File: src/rtl/param_load_ctrl_if.sv
// Byte-stream and status bundle between the host front-end (master) and param_load_ctrl (slave).
// byte_count width follows CNT_W so it can track NUM_PARAMS bytes per load.
interface param_load_ctrl_if #(
  parameter int CNT_W = 5
);
  logic             load_start;
  logic             abort;
  logic [7:0]       in_data;
  logic             in_valid;
  logic             in_ready;
  logic [1:0]       sr_sel;
  logic [7:0]       sr_data;
  logic             busy;
  logic             params_valid;
  logic             load_done;
  logic             err;
  logic [CNT_W-1:0] byte_count;

  modport master (
    output load_start, abort, in_data, in_valid,
    input  in_ready, sr_sel, sr_data, busy, params_valid, load_done, err, byte_count
  );

  modport slave (
    input  load_start, abort, in_data, in_valid,
    output in_ready, sr_sel, sr_data, busy, params_valid, load_done, err, byte_count
  );
endinterface

File: src/rtl/param_load_ctrl.sv
// Sequences NUM_PARAMS byte shifts into the parameter register, one per accepted beat, zero-latency shift;
// in_ready drops when idle or on abort. Optional trailing checksum byte under PARAM_CHECKSUM_EN.
module param_load_ctrl #(
  parameter int NUM_PARAMS = 20,
  parameter int CNT_W      = 5
) (
  input  logic               clk,
  input  logic               reset,
  param_load_ctrl_if.slave   pif
);

  localparam logic [1:0] ST_IDLE = 2'd0;
  localparam logic [1:0] ST_LOAD = 2'd1;
`ifdef PARAM_CHECKSUM_EN
  localparam logic [1:0] ST_CHK  = 2'd2;
`endif
  localparam logic [CNT_W-1:0] LAST_IDX = CNT_W'(NUM_PARAMS - 1);

  logic [1:0]       state_q, state_d;
  logic [CNT_W-1:0] count_q, count_d;
  logic             pv_q, pv_d;
  logic             done_q, done_d;
  logic             in_phase;
  logic             in_ready;
  logic             accept;
  logic             shift;

`ifdef PARAM_CHECKSUM_EN
  logic             err_q, err_d;
  logic [7:0]       csum_q, csum_d;
  logic [7:0]       csum_sum;

  assign in_phase = (state_q == ST_LOAD) || (state_q == ST_CHK);
  assign csum_sum = csum_q + pif.in_data;
`else
  assign in_phase = (state_q == ST_LOAD);
`endif

  assign in_ready = in_phase & ~pif.abort;
  assign accept   = pif.in_valid & in_ready;
  // Only parameter bytes shift; the checksum byte is consumed without touching the register.
  assign shift    = accept & (state_q == ST_LOAD);

  always_comb begin
    state_d = state_q;
    count_d = count_q;
    pv_d    = pv_q;
    done_d  = 1'b0;
`ifdef PARAM_CHECKSUM_EN
    err_d   = err_q;
    csum_d  = csum_q;
`endif
    case (state_q)
      ST_IDLE: begin
        if (pif.load_start) begin
          state_d = ST_LOAD;
          count_d = '0;
          pv_d    = 1'b0;
`ifdef PARAM_CHECKSUM_EN
          err_d   = 1'b0;
          csum_d  = 8'h00;
`endif
        end
      end
      ST_LOAD: begin
        if (pif.abort) begin
          state_d = ST_IDLE;
          pv_d    = 1'b0;
        end else if (accept) begin
          count_d = count_q + CNT_W'(1);
`ifdef PARAM_CHECKSUM_EN
          csum_d  = csum_sum;
          if (count_q == LAST_IDX) begin
            state_d = ST_CHK;
          end
`else
          if (count_q == LAST_IDX) begin
            state_d = ST_IDLE;
            pv_d    = 1'b1;
            done_d  = 1'b1;
          end
`endif
        end
      end
`ifdef PARAM_CHECKSUM_EN
      ST_CHK: begin
        if (pif.abort) begin
          state_d = ST_IDLE;
          pv_d    = 1'b0;
        end else if (accept) begin
          state_d = ST_IDLE;
          if (csum_sum == 8'h00) begin
            pv_d   = 1'b1;
            done_d = 1'b1;
          end else begin
            err_d  = 1'b1;
          end
        end
      end
`endif
      default: state_d = ST_IDLE;
    endcase
  end

  always_ff @(posedge clk or posedge reset) begin
    if (reset) begin
      state_q <= ST_IDLE;
      count_q <= '0;
      pv_q    <= 1'b0;
      done_q  <= 1'b0;
    end else begin
      state_q <= state_d;
      count_q <= count_d;
      pv_q    <= pv_d;
      done_q  <= done_d;
    end
  end

`ifdef PARAM_CHECKSUM_EN
  always_ff @(posedge clk or posedge reset) begin
    if (reset) begin
      err_q  <= 1'b0;
      csum_q <= 8'h00;
    end else begin
      err_q  <= err_d;
      csum_q <= csum_d;
    end
  end

  assign pif.err = err_q;
`else
  assign pif.err = 1'b0;
`endif

  assign pif.in_ready     = in_ready;
  assign pif.sr_sel       = shift ? 2'b01 : 2'b00;
  assign pif.sr_data      = shift ? pif.in_data : 8'h00;
  assign pif.busy         = (state_q != ST_IDLE);
  assign pif.params_valid = pv_q;
  assign pif.load_done    = done_q;
  assign pif.byte_count   = count_q;

endmodule

File: src/flat_wrapper.sv
// flat-port wrapper written by rule: the top's interface ports become plain ports
module param_load_ctrl_flat 
#(
  parameter int NUM_PARAMS = 20,
  parameter int CNT_W      = 5
)
  (clk, reset, pif_load_start, pif_abort, pif_in_data, pif_in_valid, pif_in_ready, pif_sr_sel, pif_sr_data, pif_busy, pif_params_valid, pif_load_done, pif_err, pif_byte_count);
  param_load_ctrl_if #(.CNT_W(CNT_W)) pif_i ();
  input  logic clk;
  input  logic reset;
  input wire logic [$bits(pif_i.load_start)-1:0] pif_load_start;
  input wire logic [$bits(pif_i.abort)-1:0] pif_abort;
  input wire logic [$bits(pif_i.in_data)-1:0] pif_in_data;
  input wire logic [$bits(pif_i.in_valid)-1:0] pif_in_valid;
  output wire logic [$bits(pif_i.in_ready)-1:0] pif_in_ready;
  output wire logic [$bits(pif_i.sr_sel)-1:0] pif_sr_sel;
  output wire logic [$bits(pif_i.sr_data)-1:0] pif_sr_data;
  output wire logic [$bits(pif_i.busy)-1:0] pif_busy;
  output wire logic [$bits(pif_i.params_valid)-1:0] pif_params_valid;
  output wire logic [$bits(pif_i.load_done)-1:0] pif_load_done;
  output wire logic [$bits(pif_i.err)-1:0] pif_err;
  output wire logic [$bits(pif_i.byte_count)-1:0] pif_byte_count;
  assign pif_i.load_start = pif_load_start;
  assign pif_i.abort = pif_abort;
  assign pif_i.in_data = pif_in_data;
  assign pif_i.in_valid = pif_in_valid;
  assign pif_in_ready = pif_i.in_ready;
  assign pif_sr_sel = pif_i.sr_sel;
  assign pif_sr_data = pif_i.sr_data;
  assign pif_busy = pif_i.busy;
  assign pif_params_valid = pif_i.params_valid;
  assign pif_load_done = pif_i.load_done;
  assign pif_err = pif_i.err;
  assign pif_byte_count = pif_i.byte_count;
  param_load_ctrl #(.NUM_PARAMS(NUM_PARAMS), .CNT_W(CNT_W)) u_core (.clk(clk), .reset(reset), .pif(pif_i));
endmodule
File: config.mk
export PLATFORM = ihp-sg13g2
export DESIGN_NAME = param_load_ctrl_flat
export DESIGN_NICKNAME = d
export VERILOG_FILES = /design/src/rtl/param_load_ctrl_if.sv /design/src/rtl/param_load_ctrl.sv /design/src/flat_wrapper.sv
export SDC_FILE = /design/constraint.sdc
export NUM_CORES = 1
export LEC_CHECK = 0
export BUFFER_PORTS_ARGS = -buffer_cell sg13g2_buf_1
export CORE_AREA = 35 35 98 101
export CTS_BUF_LIST = sg13g2_buf_8
export DETAILED_ROUTE_END_ITERATION = 10
export DIE_AREA = 0 0 133 136
export GPL_ROUTABILITY_DRIVEN = 0
export PLACE_DENSITY = 0.48
export SLEW_MARGIN = 20
export SYNTH_ARGS = -nofsm -noshare
export SYNTH_HDL_FRONTEND = slang
export SYNTH_SLANG_ARGS = --single-unit
File: constraint.sdc
create_clock -name clk -period 0.8 [get_ports clk]
set_clock_uncertainty 0.05 [all_clocks]
set_input_delay 0.08 -clock clk [delete_from_list [all_inputs] [get_ports clk]]
set_output_delay 0.08 -clock clk [all_outputs]
set_load 0.05 [all_outputs]
==> impl_metrics.yaml, run 1 <==
outcome:
  status: "finished, violations left"
  violations: "negative setup slack"
drt:
  dr.pass1.iters: 3
  route.detailed.drc: 0
  wirelength_um: 3000
  ant_nets: 0
  wire_per_inst_um: 29.4
  vias_per_cell: 4.75
  vias: 485
  drt_first_iter_violations: 19
clock_network:
  root_buffer: "buf_8"
  cts.clk_slew.worst_paths_ps: 30
  cts_buffer_depth: 2
  cts_tree: "built"
  clock-sinks: 8
  clk-insertion-delay-late_ps: 120
  cts_max_level: 1
  cts_hold_buf: 0
  cts_buffers: 3
setup_path:
  cp_max_fo: 8
  r2r-end: "u_core.pif.byte_count[3]"
  reg2reg_slack_ps: -140
  critPathRequiredTime_ps: 670
  crit_start: "u_core.state_q[0]"
  start_kind: "flop"
  cp.arrival_ps: 820
  rr_worst_depth: 5
  critPathKind: "reg2out"
  regToRegStartpoint: "u_core.state_q[0]"
  cp-end-kind: "output pin"
sta:
  worst_slew_pin_slew_ps: 229
  maxSlewViolCount: 0
  hold_viol: 0
  rsz0062_at_grt: "true"
  finalSetupViolCount: 16
  maxSlewHeadroom_pct: 90.9
  fin_crit_sh_pct: 118
  drv_fanout: 0
  fin_crit_ps: 946
  fmax_mhz: 1060
  setup_ws_ps: -146
pwr:
  power_density_mw_per_mm2: 852
  ir_drop_v: 0.00233
  p_leak_nw: 156
final_layout:
  fin_cells: 102
  drive_above_1_share_pct: 45.1
  fillCellCount: 246
  final_util_pct: 39.5
  fin_nets: 116
  area_growth_pct: 77.8
  antenna_cells: 0
floorplan:
  die_y_um: 136
  ios: 33
  core_mm2: 0.00380
  die-area_mm2: 0.0181
  die_w_um: 133
  fp-row-count: 16
  n_tap_cell: 0
  start_util_pct: 22.2
synthesis:
  ys_ff_latch: 8
  synth_xor_area_share_pct: 0
  ys.flop_type: "dfrbpq_1"
  synthTopCellsByCount: "and2_1, dfrbpq_1, inv_1"
  yosysSeqAreaShare_pct: 46.5
  synth_comb_area_leader: "simple AND/OR/NAND/NOR gates"
  synthSimpleGateAreaFrac_pct: 31.4
  synth_top_area_cell: "dfrbpq_1"
  synthTopCellsByArea: "dfrbpq_1, and2_1, mux2_1"
  syn_area_um2: 844
  ys_warn_count: 1
  synth_mux_area_share_pct: 6.45
  syn_avg_cell_area_um2: 15.3
  yosysUniqueCellTypes: 21
  synth_compound_area_share_pct: 5.81
  syn_inst: 55
  synth.most_common_cell: "and2_1"
  synth_top_area_share_pct: 46.5
worst_hold_path:
  hold_class: "in2reg"
  hold_depth: 3
  hp-start: "pif_load_start"
  min_to: "u_core.pif.params_valid"
placement:
  port_buffers: 30
  placedCellCount: 95
  dp_hpwl_um: 2540
grt:
  antenna_found_initial: 0
  grt_pass1_vias: 493
  grt_max_degree: 9
  grt_pass1_wl_um: 4100
  grt_usage_pct: 2.21
  gr-total-overflow: 0
flow_run:
  maxCapViolCount: 0
## cell families (layout without fill, tap and decap cells)
family / after synthesis / in the layout
multiplexers: 3 / 3
AND/OR/NAND/NOR: 27 / 27
AO/OA/AOI/OAI: 5 / 5
other: 1 / 2
buffers and inverters: 11 / 57
flip-flops: 8 / 8
## layout make-up
cell class	instances	area, um2	area share (%)
Timing Repair Buffer	46	557	37.1
Multi-Input combinational cell	35	405	27.0
Sequential cell	8	403	26.8
Clock buffer	3	70.8	4.72
Inverter	7	45.4	3.02
Tie cell	2	14.5	0.967
Clock inverter	1	5.44	0.363
## critical path, stage by stage (launching register included)
cell and delay (ps):
dfrbpq_2 180, nand3b_1 110, buf_8 110, inv_4 30
buf_8 70, and2_2 100, buf_8 90
## worst max-delay path by stage
stage / endpoint / slack, ps / cells past startpoint
3_5_place_dp: u_core.pif.byte_count[4] / -50 / 4
2_1_floorplan: u_core.pif.byte_count[4] / -110 / 4
6_report: pif_sr_data[2] / -150 / 6
5_1_grt: u_core.pif.byte_count[3] / -190 / 5
3_3_place_gp: u_core.pif.byte_count[4] / -30 / 4
4_1_cts: pif_sr_data[2] / -160 / 6
## timing repair
item / in CTS / in global routing
endpoints found under the setup margin: 15 / 19
resized for setup: 4 / 5
pin swaps: 1 / 2
setup buffers: 3 / 0
## through the flow
stage	area (um2)	hold WS, ps	worst slack [ps]	setup TNS, ps	power [W]
2_1_floorplan	891	152	-108	-600	0.000742
3_3_place_gp	1360	253	-33.9	-258	0.000865
3_5_place_dp	1360	256	-48.4	-380	0.000869
4_1_cts	1480	159	-159	-1900	0.00129
5_1_grt	1500	192	-192	-2430	0.00132
6_report	1500	165	-146	-1720	0.00128
## metal layers
layer / wire (um) / vias to the layer above / global-route usage, %
Metal5: 0 / - / 0
Metal4: 37 / 0 / 0
Metal3: 1080 / 8 / 3.21
Metal2: 1890 / 204 / 5.98
Metal1: - / 273 / -
## power by group
group          internal (W)  total, W  switching [W]
clock              0.000279  0.000397       0.000117
sequential         0.000580  0.000588     0.00000826
combinational      0.000121  0.000294       0.000172
total              0.000980   0.00128       0.000298
## placed cells by master (no fill, tap or decap), drive strengths merged
cell type   n
or3         1
or2         1
a21o        1
nand2b      2
nor2        2
nand3       1
dfrbpq      8
and2       11
nand3b      1
tielo       2
nor4        3
inv         8
mux2        3
nor3        2
buf        49
nand2       3
o21ai       4
## flip-flops by register name, indices dropped and copies added (netlist names)
register	count
u_core.pif.byte_count	5
u_core.state_q	1
u_core.pif.load_done	1
u_core.pif.params_valid	1
Note: power is estimated with default switching activity, not from simulation.
==> run 2, diff against run 1 <==
- ABC_AREA: not set -> 1
- CAP_MARGIN: not set -> 0
- SKIP_LAST_GASP: not set -> 1
==> run 2 against run 1 <==
  * The flow still finishes with violations (negative setup slack)
  * Register-to-register slack gained 60 ps
  * Final area shrank 1.8%
  * Via count shrank 0.41%
  * Maximum frequency grew 7.1%
  * Clock power is essentially flat
  * Sequential power grew 15%
  * Critical endpoint unchanged
  * Largest power group unchanged
  * Highest routed layer is now Metal3
==> impl_metrics.yaml, run 2 <==
sta:
  fin_crit_sh_pct: 110
  fin_crit_ps: 883
  rsz0062_at_grt: "true"
  fmax_mhz: 1130
  maxSlewHeadroom_pct: 90.8
  hold_viol: 0
  drv_fanout: 0
  worst_slew_pin_slew_ps: 231
  setup_ws_ps: -83.2
  hold_ws_ps: 174
  maxSlewViolCount: 0
  finalSetupViolCount: 16
pwr:
  ir_drop_v: 0.00295
  p_leak_nw: 158
  power_density_mw_per_mm2: 1070
floorplan:
  die_w_um: 133
  core_mm2: 0.00380
  n_tap_cell: 0
  die-area_mm2: 0.0181
  die_y_um: 136
  ios: 33
  start_util_pct: 22.0
  fp-row-count: 16
worst_hold_path:
  hold_depth: 4
  hold_class: "in2reg"
  min_to: "u_core.state_q[0]"
  hp-start: "pif_abort"
synthesis:
  yosysUniqueCellTypes: 18
  syn_avg_cell_area_um2: 13.7
  synth.most_common_cell: "nor2b_1"
  synth_top_area_cell: "dfrbpq_1"
  syn_area_um2: 838
  ys_ff_latch: 8
  synth_top_area_share_pct: 46.8
  ys.flop_type: "dfrbpq_1"
  synthTopCellsByArea: "dfrbpq_1, nor2b_1, nand2_1"
  synthTopCellsByCount: "nor2b_1, dfrbpq_1, inv_1, nand2_1"
  syn_inst: 61
  yosysSeqAreaShare_pct: 46.8
  ys_warn_count: 1
placement:
  port_buffers: 30
  dp_hpwl_um: 2450
  placedCellCount: 100
final_layout:
  fin_cells: 110
  mostFrequentLayoutCells: "buf_1, buf_8, nor2b_1"
  fin_nets: 124
  antenna_cells: 0
  final_common_cell: "buf_1"
  largest_register_ffs: 5
  fillCellCount: 247
  drive_above_1_share_pct: 39.1
  area_growth_pct: 75.8
setup_path:
  cp.arrival_ps: 750
  critPathKind: "reg2out"
  critPathRequiredTime_ps: 670
  regToRegStartpoint: "u_core.state_q[0]"
  reg2reg_slack_ps: -80
  r2r-end: "u_core.pif.byte_count[1]"
  cp_max_fo: 8
  cp-end-kind: "output pin"
  start_kind: "flop"
  rr_worst_depth: 7
drt:
  route.detailed.drc: 0
  ant_nets: 0
  wl_metal3_um: 1580
  vias: 483
  wirelength_um: 2800
  wire_per_inst_um: 25.4
  drt_first_iter_violations: 8
  dr.pass1.iters: 3
  wl_metal4_um: 0
  wl_metal2_um: 1220
  vias_per_cell: 4.39
outcome:
  violations: "negative setup slack"
  status: "finished, violations left"
grt:
  grt_max_degree: 9
  antenna_found_initial: 0
  grt_pass1_wl_um: 4020
  grt_pass1_vias: 552
  grt_usage_pct: 2.18
  gr-total-overflow: 0
clock_network:
  cts_hold_buf: 0
  cts_buffers: 3
  cts_max_level: 1
  cts.clk_slew.worst_paths_ps: 20
  clock-sinks: 8
  clk-insertion-delay-late_ps: 120
  cts_tree: "built"
  root_buffer: "buf_8"
  cts_buffer_depth: 2
flow_run:
  maxCapViolCount: 0
[run 2: cell types whose count changed in the layout (fill, tap and decap cells not counted), sizes merged, moves of 3 or more]
cell | before | now
nor2b | 0 | 13
and2 | 11 | 0
nand2 | 3 | 10
a21oi | 0 | 4
mux2 | 3 | 0
nand3 | 1 | 4
nor4 | 3 | 0
o21ai | 4 | 1
[run 2: what timing repair did]
item / in CTS / in global routing
setup buffers: 5 / 1
setup endpoints to repair: 14 / 18
cloned: 0 / 0
endpoints found under the hold margin: 0 / 0
pin swaps: 4 / 3
gates resized for setup: 11 / 10
[run 2: area by class of cell]
type	instances	area (um2)	area share, %
multi-input cells	39	392	26.6
repair buffers	48	532	36.1
flip-flops and latches	8	401	27.2
clock buffers	3	70.8	4.80
tie cells	2	14.5	0.985
inverters	9	58.1	3.94
clock inverters	1	5.44	0.369
[run 2: through the flow]
| stage | instance area [um2] | power [W] | util [%] | setup slack, ps | TNS, ps |
|---|---|---|---|---|---|
| after global routing | 1470 | 0.00164 | 38.7 | -172 | -1930 |
| final | 1470 | 0.00157 | 38.7 | -83.2 | -795 |
| after global placement | 1280 | 0.00112 | 33.6 | -43.5 | -356 |
| after CTS | 1430 | 0.00156 | 37.5 | -78.1 | -833 |
| after detailed placement | 1280 | 0.00113 | 33.6 | -84.6 | -782 |
| after floorplan | 862 | 0.000962 | - | -117 | -1370 |
[run 2: worst max path at each step]
stage | start | to
after detailed placement | pif_abort | pif_sr_data[0]
final | u_core.state_q[0] | pif_sr_data[2]
after global placement | pif_abort | pif_sr_data[4]
after CTS | u_core.state_q[0] | pif_sr_data[7]
after global routing | u_core.state_q[0] | u_core.pif.byte_count[4]
after floorplan | u_core.state_q[0] | pif_sr_data[0]
[run 2: logic make-up after synthesis]
logic type,count (synthesis),synth area share [%]
and+or+nand+nor,34,36.1
buffers and inverters,13,10.8
DFF,8,46.8
AOI/OAI and AO/OA,5,5.41
other,1,0.866
[run 2: layer usage]
metal / global-route usage (%) / part of all wire (%) / vias up
Metal1: - / - / 289
Metal2: 4.23 / 44 / 194
Metal3: 4.44 / 56 / 0
Metal4: 0 / 0 / 0
Metal5: 0 / 0 / -
[run 2: where the power goes]
part	total [W]	internal (W)	switching, W
clock network	0.000394	0.000279	0.000114
registers	0.000674	0.000653	0.0000210
logic	0.000506	0.000177	0.000328
[run 2: worst max-delay path, cell delays in order (launching register included)]
cell and delay [ps]:
dfrbpq_2 180, nand3_1 100, buf_4 130, nor2b_1 100, buf_8 120
==> run 3, diff against run 2 <==
- SETUP_SLACK_MARGIN: not set -> 0.2
- SLEW_MARGIN: 20 -> not set
==> run 3 against run 2 <==
  * The run still ends with negative setup slack unresolved
  * Via count is 1.7% higher
  * Register-to-register slack better by 20 ps
  * Hold slack worse by 5.9 ps
  * Flip-flop and latch count stayed put
  * Maximum frequency is 1.8% higher
  * Combinational power is 59% higher
  * Largest cell class unchanged
  * Largest power group is now combinational logic
==> impl_metrics.yaml, run 3 (synthesized netlist as in run 2, its figures left out) <==
floorplan:
  fp-row-count: 16
  core_mm2: 0.00380
  die_y_um: 136
  die-area_mm2: 0.0181
  die_w_um: 133
  n_tap_cell: 0
  start_util_pct: 22.0
  ios: 33
sta:
  fmax_mhz: 1150
  setup_ws_ps: -67.5
  hold_viol: 0
  fin_crit_sh_pct: 108
  drv_fanout: 0
  rsz0062_at_grt: "true"
  maxSlewViolCount: 0
  fin_crit_ps: 868
  finalSetupViolCount: 15
  worst_slew_pin_slew_ps: 241
  maxSlewHeadroom_pct: 90.4
pwr:
  power_density_mw_per_mm2: 1050
  combPwrFrac_pct: 42.5
  p_clk_share_pct: 20.8
  p_int_w: 0.00139
  p_sw_w: 0.000504
  ir_drop_v: 0.00508
  sw_frac_of_total_pct: 26.6
  seq_power_share_pct: 36.7
  p_leak_nw: 147
drt:
  dr.pass1.iters: 4
  wire_per_inst_um: 25.9
  drt_first_iter_violations: 10
  vias: 491
  wirelength_um: 3010
  vias_per_cell: 4.23
  route.detailed.drc: 0
  ant_nets: 0
grt:
  grt_pass1_wl_um: 4200
  gr-total-overflow: 0
  grt_max_degree: 9
  antenna_found_initial: 0
  grt_pass1_vias: 535
  grt_usage_pct: 2.29
setup_path:
  cp-end-kind: "output pin"
  cp.arrival_ps: 740
  critPathKind: "reg2out"
  critPathRequiredTime_ps: 670
  cp_max_fo: 8
  rr_worst_depth: 7
  start_kind: "flop"
clock_network:
  clock-sinks: 8
  cts_tree: "built"
  root_buffer: "buf_8"
  cts.clk_slew.worst_paths_ps: 30
  cts_buffers: 3
  cts_buffer_depth: 2
  clk-insertion-delay-late_ps: 120
  cts_max_level: 1
final_layout:
  final_common_cell: "buf_1"
  final_util_pct: 47.3
  drive_above_1_share_pct: 48.3
  area_growth_pct: 115
  fillCellCount: 233
  largest_register_ffs: 5
  stdcell_area_mm2: 0.00180
  mostFrequentLayoutCells: "buf_1, buf_8, nor2b_2"
  fin_nets: 130
  antenna_cells: 0
outcome:
  status: "finished, violations left"
  violations: "negative setup slack"
placement:
  port_buffers: 30
  dp_hpwl_um: 2520
  placed_cell_area_mm2: 0.00131
flow_run:
  maxCapViolCount: 0
worst_hold_path:
  hold_class: "in2reg"
  hold_depth: 4
==> run 3: changes by cell type in the layout (fill, tap and decap cells not counted), moves of 2 or more <==
cell	previous run	this run
nor2b_2	5	11
buf_2	7	4
buf_1	30	26
buf_8	13	20
buf_16	0	4
nor2b_1	8	2
buf_4	1	3
==> run 3: final timing paths <==
kind	from	end	slack, ps
setup / recovery	u_core.state_q[0]	pif_sr_data[3]	-70
hold / removal	pif_load_start	u_core.state_q[0]	170
setup reg to reg	u_core.state_q[0]	u_core.pif.byte_count[4]	-60
hold reg to reg	u_core.pif.byte_count[2]	u_core.pif.byte_count[2]	270
max in group asynchronous	reset	u_core.pif.byte_count[0]	370
min in group asynchronous	reset	u_core.state_q[0]	310
==> run 3: power by group through the flow <==
stage | clock network, W | logic [W] | registers (W)
after detailed placement | 0 | 0.000454 | 0.000689
final | 0.000394 | 0.000804 | 0.000694
after global placement | 0 | 0.000451 | 0.000685
after floorplan | 0 | 0.000154 | 0.000820
after global routing | 0.000412 | 0.000849 | 0.000699
after CTS | 0.000405 | 0.000775 | 0.000694
==> run 3: repair_timing <==
| action | in CTS | in global routing |
|---|---|---|
| setup endpoints to repair | 26 | 24 |
| setup buffers | 5 | 6 |
| hold buffers | 0 | 0 |
| pin swaps | 2 | 6 |
| resized for setup | 38 | 11 |
==> run 3: stage by stage <==
step	total power [W]	hold slack [ps]	setup TNS (ps)	std cells	setup slack, ps
3_5_place_dp	0.00114	230	-591	101	-71.7
5_1_grt	0.00196	205	-1410	116	-117
4_1_cts	0.00187	97.0	-486	110	-68.9
3_3_place_gp	0.00114	219	-242	101	-48.4
2_1_floorplan	0.000974	158	-1450	62	-125
6_report	0.00189	169	-630	116	-67.5
==> run 3: cell type report <==
cell class	count	area, um2	area share [%]
repair buffers	54	851	47.3
flip-flops and latches	8	403	22.4
multi-input cells	39	397	22.1
clock buffers	3	70.8	3.94
inverters	9	56.2	3.13
tie cells	2	14.5	0.807
clock inverters	1	5.44	0.303
==> run 3: metal layers <==
layer	GRT usage, %	wire (um)
Metal3	3.34	1110
Metal4	0	0
Metal2	6.16	1900
Metal5	0	0
==> run 3: critical path: stages, from the launching register on <==
cell      delay [ps]
dfrbpq_2         180
nand3_1           80
buf_1             90
buf_8             90
nor2b_2           70
buf_8            100
